## src/rtl/fir_structs.sv

```systemverilog
// rtl/fir_structs.sv - shared FIR types and default sizing constants
package fir_structs;

    localparam int FIR_DATA_W   = 32;
    localparam int FIR_DEPTH    = 8;
    localparam int FIR_NUM_COEF = 8;

    typedef enum logic [1:0] {
        CTRL_IDLE,
        CTRL_MAC,
        CTRL_EMIT
    } ctrl_state_t;

    typedef enum logic {
        LOAD,
        LOADED
    } coef_state_t;

endpackage

```

## src/rtl/fir_fifo_ram.sv

```systemverilog
// rtl/fir_fifo_ram.sv - DEPTH x DATA_W sample storage, sync write, registered read
module fir_fifo_ram #(
    parameter int DATA_W = 32,
    parameter int DEPTH  = 8,
    parameter int AW     = $clog2(DEPTH)
) (
    input  logic              clk,
    input  logic              reset,
    input  logic              wr_en,
    input  logic [AW-1:0]     wr_addr,
    input  logic [DATA_W-1:0] wr_data,
    input  logic              rd_en,
    input  logic [AW-1:0]     rd_addr,
    output logic [DATA_W-1:0] rd_data
);

    logic [DATA_W-1:0] mem [DEPTH];

    always_ff @(posedge clk) begin
        if (wr_en) begin
            mem[wr_addr] <= wr_data;
        end
    end

    // Read register holds the last popped sample until the next accepted read.
    always_ff @(posedge clk or negedge reset) begin
        if (!reset) begin
            rd_data <= '0;
        end else if (rd_en) begin
            rd_data <= mem[rd_addr];
        end
    end

endmodule

```

## src/rtl/fir_input_stager.sv

```systemverilog
// rtl/fir_input_stager.sv - sample FIFO write side and coefficient load sequencer
module fir_input_stager
    import fir_structs::*;
#(
    parameter int DATA_W   = FIR_DATA_W,
    parameter int DEPTH    = FIR_DEPTH,
    parameter int NUM_COEF = FIR_NUM_COEF
) (
    input  logic                        clk,
    input  logic                        reset,
    input  logic                        PushIn,
    input  logic [DATA_W-1:0]           DataIn,
    input  logic                        PushCoef,
    input  logic [DATA_W-1:0]           CoefIn,
    input  logic                        fifoPullOut,
    output logic                        fifo_empty,
    output logic                        fifo_full,
    output logic [DATA_W-1:0]           fifo_data,
    output logic                        CoefWrite,
    output logic [$clog2(NUM_COEF)-1:0] CoefAddr,
    output logic [DATA_W-1:0]           CoefData,
    output logic                        coef_loaded,
    output logic                        overflow,
    output logic                        underflow
);

    localparam int PW  = $clog2(DEPTH);
    localparam int CW  = $clog2(DEPTH + 1);
    localparam int CAW = $clog2(NUM_COEF);
    localparam logic [CAW-1:0] LAST_COEF = CAW'(NUM_COEF - 1);

    logic [PW-1:0] wr_ptr;
    logic [PW-1:0] rd_ptr;
    logic [CW-1:0] count;
    logic          push_ok;
    logic          pull_ok;

    assign fifo_empty = (count == '0);
    assign fifo_full  = (count == CW'(DEPTH));
    assign push_ok    = PushIn && !fifo_full;
    assign pull_ok    = fifoPullOut && !fifo_empty;

    fir_fifo_ram #(
        .DATA_W (DATA_W),
        .DEPTH  (DEPTH),
        .AW     (PW)
    ) u_ram (
        .clk     (clk),
        .reset   (reset),
        .wr_en   (push_ok),
        .wr_addr (wr_ptr),
        .wr_data (DataIn),
        .rd_en   (pull_ok),
        .rd_addr (rd_ptr),
        .rd_data (fifo_data)
    );

    // DEPTH is a power of two, so pointers wrap by natural overflow.
    always_ff @(posedge clk or negedge reset) begin
        if (!reset) begin
            wr_ptr    <= '0;
            rd_ptr    <= '0;
            count     <= '0;
            overflow  <= 1'b0;
            underflow <= 1'b0;
        end else begin
            if (push_ok) begin
                wr_ptr <= wr_ptr + PW'(1);
            end
            if (pull_ok) begin
                rd_ptr <= rd_ptr + PW'(1);
            end
            case ({push_ok, pull_ok})
                2'b10:   count <= count + CW'(1);
                2'b01:   count <= count - CW'(1);
                default: count <= count;
            endcase
            if (PushIn && fifo_full) begin
                overflow <= 1'b1;
            end
            if (fifoPullOut && fifo_empty) begin
                underflow <= 1'b1;
            end
        end
    end

    coef_state_t    coef_state;
    coef_state_t    coef_state_nxt;
    logic [CAW-1:0] coef_cnt;
    logic [CAW-1:0] coef_cnt_nxt;

    always_comb begin
        coef_state_nxt = coef_state;
        coef_cnt_nxt   = coef_cnt;
        if (PushCoef) begin
            coef_cnt_nxt = (coef_cnt == LAST_COEF) ? '0 : coef_cnt + CAW'(1);
        end
        case (coef_state)
            LOAD: begin
                if (PushCoef && (coef_cnt == LAST_COEF)) begin
                    coef_state_nxt = LOADED;
                end
            end
            LOADED:  coef_state_nxt = LOADED;
            default: coef_state_nxt = LOAD;
        endcase
    end

    always_ff @(posedge clk or negedge reset) begin
        if (!reset) begin
            coef_state <= LOAD;
            coef_cnt   <= '0;
            CoefWrite  <= 1'b0;
            CoefAddr   <= '0;
            CoefData   <= '0;
        end else begin
            coef_state <= coef_state_nxt;
            coef_cnt   <= coef_cnt_nxt;
            CoefWrite  <= PushCoef;
            if (PushCoef) begin
                CoefAddr <= coef_cnt;
                CoefData <= CoefIn;
            end
        end
    end

    assign coef_loaded = (coef_state == LOADED);

endmodule

```

## config.mk

```make
export PLATFORM = ihp-sg13g2
export DESIGN_NAME = fir_input_stager
export DESIGN_NICKNAME = d
export VERILOG_FILES = /design/src/rtl/fir_structs.sv /design/src/rtl/fir_fifo_ram.sv /design/src/rtl/fir_input_stager.sv
export SDC_FILE = /design/constraint.sdc
export NUM_CORES = 1
export LEC_CHECK = 0
export ABC_AREA = 1
export ABC_CLOCK_PERIOD_IN_PS = 2009
export BUFFER_PORTS_ARGS = -buffer_cell sg13g2_buf_2
export CAP_MARGIN = 15
export CORE_MARGIN = 30
export CORE_UTILIZATION = 55
export DETAILED_ROUTE_END_ITERATION = 8
export PLACE_DENSITY_LB_ADDON = 0.25
export RECOVER_POWER = 50
export SLEW_MARGIN = 20
export SYNTH_ARGS = -nofsm -noshare
export SYNTH_HDL_FRONTEND = slang
export SYNTH_SLANG_ARGS = --single-unit
```

## constraint.sdc

```tcl
create_clock -name clk -period 2.01 [get_ports clk]
set_clock_uncertainty 0.05 [all_clocks]
set_input_delay 0.603 -clock clk [delete_from_list [all_inputs] [get_ports clk]]
set_output_delay 0.603 -clock clk [all_outputs]
set_load 0.05 [all_outputs]
```

## Yosys cells after proc, flatten, opt, wreduce, memory -nomap -nowiden

Memories as Yosys holds them, arrays and structs flattened. A register that Yosys moved wholly into a read port is not among the register bits.
Cells that the tools add are included.

| operators by class | value |
|---|---|
| eq/ne operators | 4 |
| multiplexer cells | 6 |
| reductions and logical operators | 10 |
| bitwise gates (word level) | 1 |
| add/sub/neg operators | 5 |

Operators with widths:

| cell | number |
|---|---|
| adder 3 x 1 -> 3 bit, second input constant | 3 |
| one-hot mux 4 bit (2 select lines) | 1 |
| logical AND 1 bit | 5 |
| adder 4 x 1 -> 4 bit, second input constant | 1 |
| == test 4 bit, second input constant | 1 |
| logical NOT 4 bit | 1 |
| subtractor 4 x 1 -> 4 bit, second input constant | 1 |
| == test 3 bit, second input constant | 1 |
| logical NOT 1 bit | 3 |
| two-way mux 1 bit | 3 |
| two-way mux 3 bit | 1 |
| == test 2 x 1 -> 1 bit, second input constant | 1 |
| == test 2 bit, second input constant | 1 |
| one-hot mux 1 bit (2 select lines) | 1 |
| nonzero test 2 bit | 1 |
| NOT 1 bit | 1 |

| word-level totals | value |
|---|---|
| register bits after elaboration | 52 |
| bits of input ports | 69 |
| word-level logic and storage cells | 37 |
| RAM bits | 256 |
| memories kept | 1 |

Memories:

| name | depth | width | rd ports | clocked after Yosys merged registers in | write ports | line | text |
|---|---|---|---|---|---|---|---|
| u_ram.mem | 8 | 32 | 1 | 1 | 1 | fir_fifo_ram.sv:17 | `logic [DATA_W-1:0] mem [DEPTH];` |

## Longest topological paths before layout

Gate-level depths: netlist (run 1).

| depth | value |
|---|---|
| word-level depth | 5 |
| mapped depth | 12 |

## Hierarchy

From an unflattened synthesis (run 1), not the netlist that was laid out.

| unflattened totals | value |
|---|---|
| cells, all modules | 1873 |
| area total of the unflattened synthesis | 30917.4 µm² |

Modules (own cells, without submodules):

| module | times used | cells each | area an instance (µm²) |
|---|---|---|---|
| fir_fifo_ram | 1 | 1725 | 27192.4 |
| fir_input_stager | 1 | 148 | 3725.0 |

## Least setup slack after synthesis (run 1)

OpenSTA, ideal clock, no wires.

| timing path | value |
|---|---|
| kind | input to register |
| start | in PushCoef |
| end | reg CoefAddr[1] |
| setup time | 0.123 ns |
| stages | 4 |
| path slack | 0.560 ns |
| path buffers | 3 |
| data arrival time | 1.277 ns |
| data required time | 1.837 ns |
| cell sequence | buf_1 > buf_1 > buf_1 > mux2_1 |

RTL lines:

| item | line | text |
|---|---|---|
| start, declared | fir_input_stager.sv:13 | `input logic PushCoef,` |
| end signal, assigned | fir_input_stager.sv:121 | `CoefAddr <= coef_cnt;` |
| end, declared | fir_input_stager.sv:20 | `output logic [$clog2(NUM_COEF)-1:0] CoefAddr,` |

No word-level cell between the ends.

## Final worst setup path (run 1)

| timing path | value |
|---|---|
| start | reg count[0] |
| end | mem u_ram.mem[0][12] |

| on the way | value |
|---|---|
| word-level cells in the longest chain between the ends | 5 |

RTL lines:

| item | line | text |
|---|---|---|
| start, declared | fir_input_stager.sv:34 | `logic [CW-1:0] count;` |
| start signal, assigned | fir_input_stager.sv:74 | `2'b10: count <= count + CW'(1);` |
| start signal, assigned | fir_input_stager.sv:75 | `2'b01: count <= count - CW'(1);` |
| start signal, assigned | fir_input_stager.sv:76 | `default: count <= count;` |
| == test 4 bit | fir_input_stager.sv:39 | `assign fifo_full = (count == CW'(DEPTH));` |
| logical NOT 1 bit | fir_input_stager.sv:40 | `assign push_ok = PushIn && !fifo_full;` |
| logical AND 1 bit | fir_input_stager.sv:40 |  |
| two-way mux 1 bit | fir_fifo_ram.sv:20 | `if (wr_en) begin` |
| two-way mux 1 bit (not written as such) | fir_fifo_ram.sv:21 | `mem[wr_addr] <= wr_data;` |
| end, declared | fir_fifo_ram.sv:17 |  |

No other way between the ends.

==> metrics.csv, run 1 <==
stage,metric,value,unit
outcome,status,completed,
global_routing,grt_max_degree,9,
cells_and_area,final_nets,2166,
floorplan,coreArea,0.05031,sq mm
cells_and_area,antenna_cells,0,
hold_path,hold_start,overflow,
timing,min_period,1.763,ns
power_and_ir_drop,internal_power,0.01909,W
timing,drv_fanout,0,
power_and_ir_drop,power.switching,0.007149,W
yosys,yosys.cell_types.count,27,
routing,drt_wl_total,54150,microns
global_routing,grt_pass1_wl,83320,microns
clock_network,htree_levels,3,
critical_path,start_kind,flip-flop,
timing,max_slew.worst_pin.slew,0.2789,ns
timing,slew-limit-headroom,0.8888,
placed_design,numPortBuffers,141,
floorplan,die_h,286.1,microns
clock_network,clk_latency,0.33,ns
power_and_ir_drop,p_leak,1276,nW
floorplan,die_x,286.1,microns
cells_and_area,instances_no_fill,2101,
timing,setup_violations,0,
yosys,ys_ff_latch,340,
timing,final_max_slew_viol_count,0,
routing,dr.first_iter.drc_count,566,
floorplan,io_pins,142,
power_and_ir_drop,powerDensity,793.1,mW/mm^2
clock_network,post_cts_resized,0,
routing,wl_per_cell,25.77,microns
floorplan,start_util,0.5587,
power_and_ir_drop,switching_share,0.2725,
power_and_ir_drop,pwr-share-comb,0.241,
placed_design,hpwl,41560,microns
clock_network,cts_hold_buffers,0,
timing,rsz0062_at_grt,no,
critical_path,cp.required,2.15,ns
yosys,syn_inst,1570,
critical_path,criticalPathCategory,flip-flop to flip-flop,
power_and_ir_drop,power.total,0.02624,W
placed_design,dp.cells,2043,
critical_path,cp_max_fo,8,
floorplan,rows,59,
routing,ant_nets,0,
timing,final-hold-violation-count,0,
global_routing,antenna_found_initial,0,
global_routing,overflow,0,
job,drv_cap,0,
critical_path,cp.arrival,1.91,ns
yosys,synth_warnings,1,
routing,dr_wl_metal4,1681,microns
clock_network,clk_path_buf_depth,3,
hold_path,holdCritPathClass,flip-flop to flip-flop,
routing,wl_metal3,22580,microns
floorplan,tap_cells,0,
power_and_ir_drop,pwr-share-seq,0.540,
clock_network,clock_sinks,340,
yosys,synthesis.area,0.02811,sq mm
clock_network,postCtsSetupBuffers,0,
hold_path,holdPathStages,1,
placed_design,gp_congestion,0.4842,
global_routing,grt_pass1_vias,12430,
timing,max_freq,567.2,MHz
routing,vias,11940,
routing,vias_per_cell,5.684,
yosys,syn_avg_cell_area,17.91,sq um
power_and_ir_drop,ir_drop,16.45,mV
global_routing,grt_use_total,0.08555,
critical_path,r2r_slack,0.25,ns
critical_path,r2r-start,count[0],
routing,drc_errors,0,
critical_path,endpoint_kind,flip-flop,
cells_and_area,area_delta_synth_final,17.68,%
floorplan,dieArea,0.08184,sq mm
critical_path,reg2reg_to,u_ram.mem[0][12],
clock_network,clkTransAtPathRegs,0.03,ns
clock_network,cts_root_buf,buf_8,
power_and_ir_drop,p_clk_frac,0.219,
yosys,seq_area_frac_synth,0.5925,
critical_path,r2r_cells,11,
hold_path,min_to,overflow,
cells_and_area,layout-drive-gt1-share,0.07901,
clock_network,cts_buffers,52,
clock_network,cts_tree,done,
timing,min_period_over_period,0.8772,
routing,firstDrtPassIters,5,
routing,metal2_length,29900,microns
how the worst max path moves through the flow:
stage	cells after the start	end	slack, ns	start
CTS	12	u_ram.mem[4][4]	0.21	count[0]
global placement	8	u_ram.mem[1][16]	0.16	PushIn
detailed placement	10	u_ram.mem[4][4]	-0.07	PushIn
floorplan	4	CoefAddr[1]	0.56	PushCoef
finish	11	u_ram.mem[0][12]	0.25	count[0]
global route	11	u_ram.mem[0][12]	0.02	count[0]
synthesized netlist by cell type:
library cell,instances,share of area
xor2_1,1,0.00052
a21oi_1,238,0.077
buf_8,51,0.043
buf_16,7,0.011
nand2b_2,1,0.00052
nand2_2,11,0.0043
inv_8,1,0.00065
nor2b_1,2,0.00065
nand4_1,1,0.00039
a22oi_1,19,0.0073
buf_1,42,0.011
mux2_1,33,0.021
nor2_2,3,0.0012
inv_1,140,0.027
buf_2,13,0.0042
o21ai_1,227,0.073
inv_2,1,0.00026
nand2_1,180,0.046
buf_4,1,0.00052
dfrbpq_1,340,0.59
a21o_1,2,0.00090
nor2b_2,1,0.00045
tiehi,1,0.00026
nand3_1,101,0.033
nor3_1,6,0.0019
xnor2_1,12,0.0062
nor2_1,135,0.035
routing by layer:
metal | vias to the layer above | part of all wire | track usage
Metal1 | 6292 | - | -
Metal2 | 5391 | 0.55 | 0.2166
Metal3 | 259 | 0.42 | 0.1330
Metal4 | 0 | 0.031 | 0.001102
Metal5 | - | 0 | 0
sequential cells by signal, summed over array words and instances, names as in the netlist:
name           count
u_ram.mem        256
CoefData          32
u_ram.rd_data     32
count              4
CoefAddr           3
coef_cnt           3
rd_ptr             3
wr_ptr             3
CoefWrite          1
coef_loaded        1
overflow           1
underflow          1
layout by cell type, fill, tap and decap left out, drive strengths merged, types with 2 or more instances in the layout:
| master | synthesis | final |
|---|---|---|
| tiehi | 1 | 256 |
| inv | 142 | 143 |
| a21o | 2 | 2 |
| a21oi | 238 | 238 |
| mux2 | 33 | 33 |
| nor2 | 138 | 138 |
| o21ai | 227 | 227 |
| xnor2 | 12 | 12 |
| nand3 | 101 | 101 |
| dfrbpq | 340 | 340 |
| a22oi | 19 | 19 |
| nor3 | 6 | 6 |
| buf | 114 | 389 |
| nor2b | 3 | 3 |
| nand2 | 191 | 191 |
cell type report:
type,count,area [sq um]
fill,2470,17230
sequential,340,16660
multi-input combinational,973,8693
timing repair buffer,332,2689
clock buffer,57,2390
tie,256,1858
inverter,142,787.5
clock inverter,1,10.89
power by group through the flow:
stage          clock [W]  combinational (W)  sequential [W]
2_1_floorplan          0            0.00427          0.0146
3_3_place_gp           0            0.00624          0.0141
3_5_place_dp           0            0.00643          0.0142
4_1_cts          0.00579            0.00649          0.0142
5_1_grt          0.00601            0.00712          0.0144
6_report         0.00574            0.00633          0.0142
stage by stage:
step	cell area (sq um)	hold WS [ns]	utilization	TNS (ns)	setup slack, ns
finish	33080	0.2281	0.6576	0	0.2468
global route	33080	0.2428	0.6576	0	0.02030
CTS	33370	0.2331	0.6633	0	0.2136
detailed placement	30970	0.2242	0.6155	-0.7418	-0.07351
global placement	30950	0.2215	0.6151	0	0.1550
floorplan	29960	0.2105	-	0	0.5601
cell families after synthesis:
kind of cell,share of synthesized area
other,0.0002582
XOR/XNOR,0.006712
flip-flops,0.5925
multiplexers,0.02130
AO/OA/AOI/OAI,0.1583
AND/OR/NAND/NOR,0.1233
buffers and inverters,0.09765
critical path, stage by stage (launching register included):
cell      delay (ns)
dfrbpq_1        0.25
nor2_2          0.09
nand2_2         0.05
nor2_2          0.05
nor2b_2         0.13
nand2b_2        0.10
nor3_1          0.13
buf_1           0.23
buf_1           0.30
buf_8           0.16
nor2_1          0.03
a21oi_1         0.07
Note: power is estimated with default switching activity, not from simulation.
==> run 2: changes to the inputs <==
--- a/config.mk
+++ b/config.mk
@@ -14,6 +14,7 @@
 export DETAILED_ROUTE_END_ITERATION = 8
 export PLACE_DENSITY_LB_ADDON = 0.25
 export RECOVER_POWER = 50
+export SKIP_CTS_REPAIR_TIMING = 1
 export SLEW_MARGIN = 20
 export SYNTH_ARGS = -nofsm -noshare
 export SYNTH_HDL_FRONTEND = slang
==> constraint.sdc (replaced) <==
create_clock -name clk -period 2.01 [get_ports clk]
set_clock_uncertainty 0.05 [all_clocks]
set_input_delay 0.1005 -clock clk [delete_from_list [all_inputs] [get_ports clk]]
set_output_delay 0.1005 -clock clk [all_outputs]
set_load 0.05 [all_outputs]
==> metrics.csv, run 2 (synthesis gave the netlist of run 1 again) <==
stage,metric,value,unit,change
outcome,status,completed,,
critical_path,crit_buf_inv,3,,unchanged
routing,highest_layer,Metal4,,
cells_and_area,instances_no_fill,2165,,+3.0%
clock_network,cts_tree,done,,
critical_path,endpoint_kind,flip-flop,,
floorplan,start_util,0.5587,,unchanged
hold_path,hold_start,underflow,,
floorplan,io_pins,142,,unchanged
routing,dr_wl_metal4,1788,microns,+6.4%
cells_and_area,layout_commonest_cell,dfrbpq_1,,
routing,wl_per_cell,26.06,microns,+1.1%
placed_design,dp.cells,2039,,-0.20%
power_and_ir_drop,p_leak,1235,nW,-3.2%
routing,ant_nets,0,,unchanged
critical_path,worst_path_most_repeated_cell,buf_1,,
critical_path,r2r-start,count[0],,
cells_and_area,final_nets,2230,,+3.0%
critical_path,start_kind,flip-flop,,
floorplan,tap_cells,0,,unchanged
routing,firstDrtPassIters,4,,-1
critical_path,cp_max_fo,8,,unchanged
critical_path,cp.arrival,1.93,ns,+0.02 ns
timing,rsz0062_at_grt,no,,
global_routing,overflow,0,,unchanged
timing,finalSetupTns,0,ns,unchanged
timing,drv_fanout,0,,unchanged
placed_design,numPortBuffers,141,,unchanged
routing,drc_errors,0,,unchanged
critical_path,worstPathCellList,nor2_1 -> nand2_1 -> nor2_1 -> nor2b_2 -> nand2_2 -> nor3_1 -> buf_1 -> buf_1 -> buf_1 -> nand2_1 -> o21ai_1,,
critical_path,reg2reg_to,u_ram.mem[1][5],,
job,drv_cap,0,,unchanged
routing,drt_wl_total,56420,microns,+4.2%
power_and_ir_drop,ir_drop,16.87,mV,+2.5%
global_routing,antenna_found_initial,0,,unchanged
floorplan,die_h,286.1,microns,unchanged
routing,wl_metal3,22870,microns,+1.3%
cells_and_area,layout-drive-gt1-share,0.07067,,-0.008340
routing,metal2_length,31770,microns,+6.3%
cells_and_area,regMostFlops,u_ram.mem,,
hold_path,holdPathStages,1,,unchanged
clock_network,clkTransAtPathRegs,0.03,ns,about the same
cells_and_area,seqCellArea,0.01666,sq mm,unchanged
power_and_ir_drop,powerDensity,774.1,mW/mm^2,-2.4%
clock_network,cts_buffers,52,,unchanged
cells_and_area,area_delta_synth_final,21.36,%,
cells_and_area,largest_reg_flops,256,,unchanged
routing,dr.first_iter.drc_count,583,,+3.0%
routing,vias,12360,,+3.5%
floorplan,coreArea,0.05031,sq mm,unchanged
timing,slew-limit-headroom,0.8341,,-0.05461
critical_path,r2r_slack,0.21,ns,-0.03 ns
timing,setup_violations,0,,unchanged
global_routing,grt_pass1_vias,12350,,-0.66%
timing,min_period,1.796,ns,+0.03323 ns
cells_and_area,reg_top3,"u_ram.mem x256, CoefData x32, u_ram.rd_data x32",,
critical_path,criticalPathCategory,flip-flop to flip-flop,,
timing,max_freq,556.7,MHz,-1.8%
timing,final-hold-violation-count,0,,unchanged
critical_path,cp.required,2.14,ns,about the same
cells_and_area,multi_input_area,0.008696,sq mm,about the same
hold_path,holdCritPathClass,flip-flop to flip-flop,,
cells_and_area,final_cell_mix,"dfrbpq_1 (340), tiehi (256), buf_1 (248)",,
placed_design,hpwl,42500,microns,+2.3%
routing,vias_per_cell,5.711,,+0.47%
timing,max_slew.worst_pin.slew,0.4159,ns,+0.1369 ns
critical_path,critPathSlowestCell,dfrbpq_1,,
global_routing,grt_pass1_wl,84070,microns,+0.91%
clock_network,clk_latency,0.32,ns,about the same
clock_network,clk_path_buf_depth,3,,unchanged
critical_path,crit_family,simple AND/OR/NAND/NOR gates,,
cells_and_area,antenna_cells,0,,unchanged
cells_and_area,final_cell_area,0.03412,sq mm,+3.1%
floorplan,die_x,286.1,microns,unchanged
timing,min_period_over_period,0.8937,,+0.01653
critical_path,max_stage_delay,0.24,ns,-0.06 ns
cells_and_area,fillers,2404,,-2.7%
critical_path,r2r_cells,11,,unchanged
clock_network,htree_levels,3,,unchanged
global_routing,grt_max_degree,9,,unchanged
clock_network,clock_sinks,340,,unchanged
global_routing,grt_use_total,0.08634,,+0.0007923
hold_path,min_to,underflow,,
clock_network,cts_root_buf,buf_8,,
placed_design,gp_congestion,0.4823,,-0.39%
placed_design,dpl_cell_area,0.03077,sq mm,-0.64%
timing,final_max_slew_viol_count,0,,unchanged
floorplan,dieArea,0.08184,sq mm,unchanged
floorplan,rows,59,,unchanged
cells_and_area,post-route-util,0.6781,,+0.02055
-- run 2: changes by cell type in the layout (fill, tap and decap cells not counted), sizes merged --
cell | previous run | this run
dlygate4sd3 | 0 | 68
buf | 389 | 385
-- run 2: layer usage --
metal | vias up | track usage
Metal1 | 6427 | -
Metal2 | 5631 | 0.2225
Metal3 | 306 | 0.1304
Metal4 | 0 | 0.002100
Metal5 | - | 0
-- run 2: worst max-delay path by stage --
stage,from,end,cells after the start
3_3_place_gp,count[1],u_ram.mem[6][12],10
2_1_floorplan,count[0],u_ram.rd_data[0],10
5_1_grt,count[0],u_ram.mem[3][12],10
6_report,count[0],u_ram.mem[1][5],11
4_1_cts,count[1],u_ram.mem[6][16],10
3_5_place_dp,count[1],u_ram.mem[6][16],10
-- run 2: layout make-up --
cell class | instances | area share
repair buffers | 396 | 0.1090
clock buffers | 57 | 0.07004
clock inverters | 1 | 0.0003191
inverters | 142 | 0.02308
flip-flops and latches | 340 | 0.4882
multi-input cells | 973 | 0.2549
tie cells | 256 | 0.05446
-- run 2: where the power goes --
group	switching [W]	internal (W)
logic	0.00428	0.00220
clock network	0.00197	0.00378
registers	0.000979	0.0132
-- run 2: through the flow --
stage          hold slack, ns  power, W  setup slack, ns
2_1_floorplan         0.08273   0.01885           0.6179
3_3_place_gp           0.2202   0.02042           0.2597
3_5_place_dp           0.2246   0.02069           0.1896
4_1_cts               -0.1189   0.02647           0.1925
5_1_grt                0.2421   0.02767          0.06601
6_report               0.2372   0.02641           0.2136
==> run 3: changes to the inputs <==
--- a/config.mk
+++ b/config.mk
@@ -5,15 +5,17 @@
 export SDC_FILE = /design/constraint.sdc
 export NUM_CORES = 1
 export LEC_CHECK = 0
-export ABC_AREA = 1
+export ABC_AREA = 0
 export ABC_CLOCK_PERIOD_IN_PS = 2009
 export BUFFER_PORTS_ARGS = -buffer_cell sg13g2_buf_2
 export CAP_MARGIN = 15
 export CORE_MARGIN = 30
 export CORE_UTILIZATION = 55
 export DETAILED_ROUTE_END_ITERATION = 8
+export GPL_TIMING_DRIVEN = 0
 export PLACE_DENSITY_LB_ADDON = 0.25
 export RECOVER_POWER = 50
+export SETUP_SLACK_MARGIN = 0.2
 export SKIP_CTS_REPAIR_TIMING = 1
 export SLEW_MARGIN = 20
 export SYNTH_ARGS = -nofsm -noshare
==> metrics.csv, run 3 <==
stage,metric,value,unit,change
cells_and_area,final_nets,1776,,-20%
critical_path,cp_max_fo,8,,unchanged
critical_path,worst_path_most_repeated_cell,buf_1,,
yosys,yosysTopAreaCell,dfrbpq_1,,
routing,dr.first_iter.drc_count,434,,-26%
placed_design,dpl_cell_area,0.03187,sq mm,+3.6%
timing,min_period_over_period,0.8874,,-0.006293
placed_design,numPortBuffers,108,,-23%
timing,slew-limit-headroom,0.8061,,-0.02799
timing,min_period,1.784,ns,-0.01265 ns
yosys,synth.most_common_cell,dfrbpq_1,,
outcome,status,completed,,
routing,drt_wl_total,58510,microns,+3.7%
clock_network,cts_tree,done,,
cells_and_area,post-route-util,0.6706,,-0.007532
placed_design,dp.cells,1617,,-21%
power_and_ir_drop,powerDensity,824.8,mW/mm^2,+6.6%
routing,vias,10130,,-18%
routing,vias_per_cell,5.918,,+3.6%
hold_path,holdCritPathClass,primary input to flip-flop,,
routing,wl_metal3,26050,microns,+14%
critical_path,endpoint_kind,flip-flop,,
yosys,yosys.cell_types.count,29,,+7.4%
yosys,synth_warnings,1,,unchanged
floorplan,io_pins,142,,unchanged
routing,firstDrtPassIters,4,,unchanged
cells_and_area,final_cell_mix,"dfrbpq_1 (340), mux2_1 (286), tiehi (256)",,
global_routing,grt_use_total,0.08985,,+0.003514
clock_network,cts_root_buf,buf_8,,
global_routing,grt_pass1_vias,10800,,-13%
yosys,syn_avg_cell_area,24.33,sq um,+36%
timing,max_freq,560.6,MHz,+0.71%
power_and_ir_drop,ir_drop,14.28,mV,-15%
yosys,netlist_top_cells_area,"dfrbpq_1 (59%), mux2_1 (18%), o21ai_1 (5.2%), mux4_1 (4.3%), nand2b_1 (4.1%)",,
global_routing,antenna_found_initial,0,,unchanged
cells_and_area,instances_no_fill,1711,,-21%
critical_path,worstPathCellList,nand3_1 -> a21oi_1 -> nor2b_1 -> buf_1 -> buf_8 -> buf_1 -> mux2_1,,
cells_and_area,antenna_cells,0,,unchanged
timing,setup_violations,0,,unchanged
cells_and_area,largest_reg_flops,256,,unchanged
timing,final-hold-violation-count,0,,unchanged
clock_network,clock_sinks,340,,unchanged
clock_network,htree_levels,3,,unchanged
cells_and_area,layout_commonest_cell,dfrbpq_1,,
routing,wl_per_cell,34.19,microns,+31%
timing,drv_fanout,0,,unchanged
clock_network,clk_path_buf_depth,3,,unchanged
critical_path,cp.arrival,1.93,ns,about the same
cells_and_area,area_delta_synth_final,21.53,%,
routing,dr_wl_metal4,1230,microns,-31%
routing,ant_nets,0,,unchanged
routing,metal2_length,31220,microns,-1.7%
clock_network,clk_latency,0.32,ns,about the same
timing,final_max_slew_viol_count,0,,unchanged
critical_path,max_stage_delay,0.28,ns,+0.04 ns
cells_and_area,regMostFlops,u_ram.mem,,
cells_and_area,layout-drive-gt1-share,0.09994,,+0.02927
yosys,seq_area_frac_synth,0.5862,,-0.006296
floorplan,start_util,0.5518,,-0.006948
clock_network,cts_buffers,52,,unchanged
clock_network,clkTransAtPathRegs,0.03,ns,about the same
yosys,ys_ff_latch,340,,unchanged
job,drv_cap,0,,unchanged
floorplan,die_x,287.3,microns,+0.42%
critical_path,reg2reg_to,u_ram.mem[3][23],,
yosys,syn_inst,1168,,-26%
timing,max_slew.worst_pin.slew,0.4861,ns,+0.07019 ns
critical_path,r2r_cells,7,,-4
critical_path,r2r_slack,0.23,ns,about the same
global_routing,grt_max_degree,9,,unchanged
yosys,synth_common_cells,"dfrbpq_1 (340), mux2_1 (286), o21ai_1 (164), nand2b_1 (129), buf_1 (46)",,
global_routing,grt_pass1_wl,83920,microns,-0.19%
yosys,synth-main-ff-cell,dfrbpq_1,,
power_and_ir_drop,p_leak,1342,nW,+8.6%
critical_path,critPathSlowestCell,buf_1,,
placed_design,gp_congestion,0.5628,,+17%
placed_design,hpwl,43320,microns,+1.9%
cells_and_area,reg_top3,"u_ram.mem x256, CoefData x32, u_ram.rd_data x32",,
floorplan,rows,60,,+1.7%
yosys,synthesis.area,0.02841,sq mm,+1.1%
critical_path,cp.required,2.16,ns,+0.02 ns
floorplan,die_h,287.3,microns,+0.42%
critical_path,setup.worst_path.end,u_ram.mem[3][23],,
floorplan,coreArea,0.05149,sq mm,+2.3%
critical_path,start_kind,flip-flop,,
cells_and_area,final_cell_area,0.03453,sq mm,+1.2%
floorplan,tap_cells,0,,unchanged
routing,drc_errors,0,,unchanged
floorplan,dieArea,0.08254,sq mm,+0.85%
critical_path,criticalPathCategory,flip-flop to flip-flop,,
timing,rsz0062_at_grt,no,,
global_routing,overflow,0,,unchanged
critical_path,r2r-start,wr_ptr[1],,
yosys,synth.top_cell.area_share,0.5862,,-0.006296
critical_path,setup.worst_path.start,wr_ptr[1],,
## run 3: metrics by stage
| step | setup TNS (ns) | power [W] | hold WS, ns | worst slack, ns |
|---|---|---|---|---|
| after floorplan | 0 | 0.02038 | 0.08273 | 0.5940 |
| after global placement | 0 | 0.02229 | 0.1519 | 0.4524 |
| after detailed placement | 0 | 0.02286 | 0.1543 | 0.02131 |
| after CTS | -0.02228 | 0.02866 | -0.1961 | -0.01726 |
| after global routing | 0 | 0.02957 | 0.004655 | 0.09917 |
| final | 0 | 0.02848 | 0.02290 | 0.2263 |
## run 3: final cells by class
| class | instances | area (sq um) |
|---|---|---|
| Clock inverter | 1 | 10.89 |
| Tie cell | 256 | 1858 |
| Multi-Input combinational cell | 703 | 9974 |
| Sequential cell | 340 | 16660 |
| Timing Repair Buffer | 230 | 2077 |
| Buffer | 119 | 1537 |
| Clock buffer | 57 | 2390 |
| Fill cell | 2292 | 16960 |
| Inverter | 5 | 27.22 |
## run 3: cell families (layout without fill, tap and decap cells)
| kind of cell | count (synthesis) | after routing | share of synthesized area |
|---|---|---|---|
| flip-flops | 340 | 340 | 0.5862 |
| multiplexers | 324 | 324 | 0.2298 |
| XOR/XNOR | 10 | 10 | 0.005109 |
| AO/OA/AOI/OAI | 169 | 169 | 0.05441 |
| other | 1 | 256 | 0.0002554 |
| buffers and inverters | 124 | 412 | 0.06169 |
| AND/OR/NAND/NOR | 200 | 200 | 0.06258 |
## run 3: worst min path at each step
stage	from	endpoint	slack, ns	cells after the start
floorplan	PushCoef	CoefWrite	0.08	0
global placement	PushCoef	CoefWrite	0.15	1
detailed placement	PushCoef	CoefWrite	0.15	1
CTS	PushCoef	CoefWrite	-0.20	1
global route	DataIn[4]	u_ram.mem[4][4]	0.005	2
finish	DataIn[19]	u_ram.mem[7][19]	0.02	2
## run 3: worst max-delay path, delay by kind of cell (launching register included)
family                 cells  cell delay, ns
AO/OA/AOI/OAI              1            0.21
AND/OR/NAND/NOR            2            0.28
buffers and inverters      3            0.64
multiplexers               1            0.24
flip-flops                 1            0.24
## run 3: metal layers
| layer | GRT usage | vias to the layer above | share of wire |
|---|---|---|---|
| Metal3 | 0.1467 | 139 | 0.45 |
| Metal4 | 0.0007342 | 0 | 0.021 |
| Metal1 | - | 5199 | - |
| Metal5 | 0 | - | 0 |
| Metal2 | 0.2192 | 4787 | 0.53 |
## run 3: where the power goes
part           internal, W  switching, W
clock network      0.00378       0.00200
registers           0.0134      0.000990
logic              0.00426       0.00408
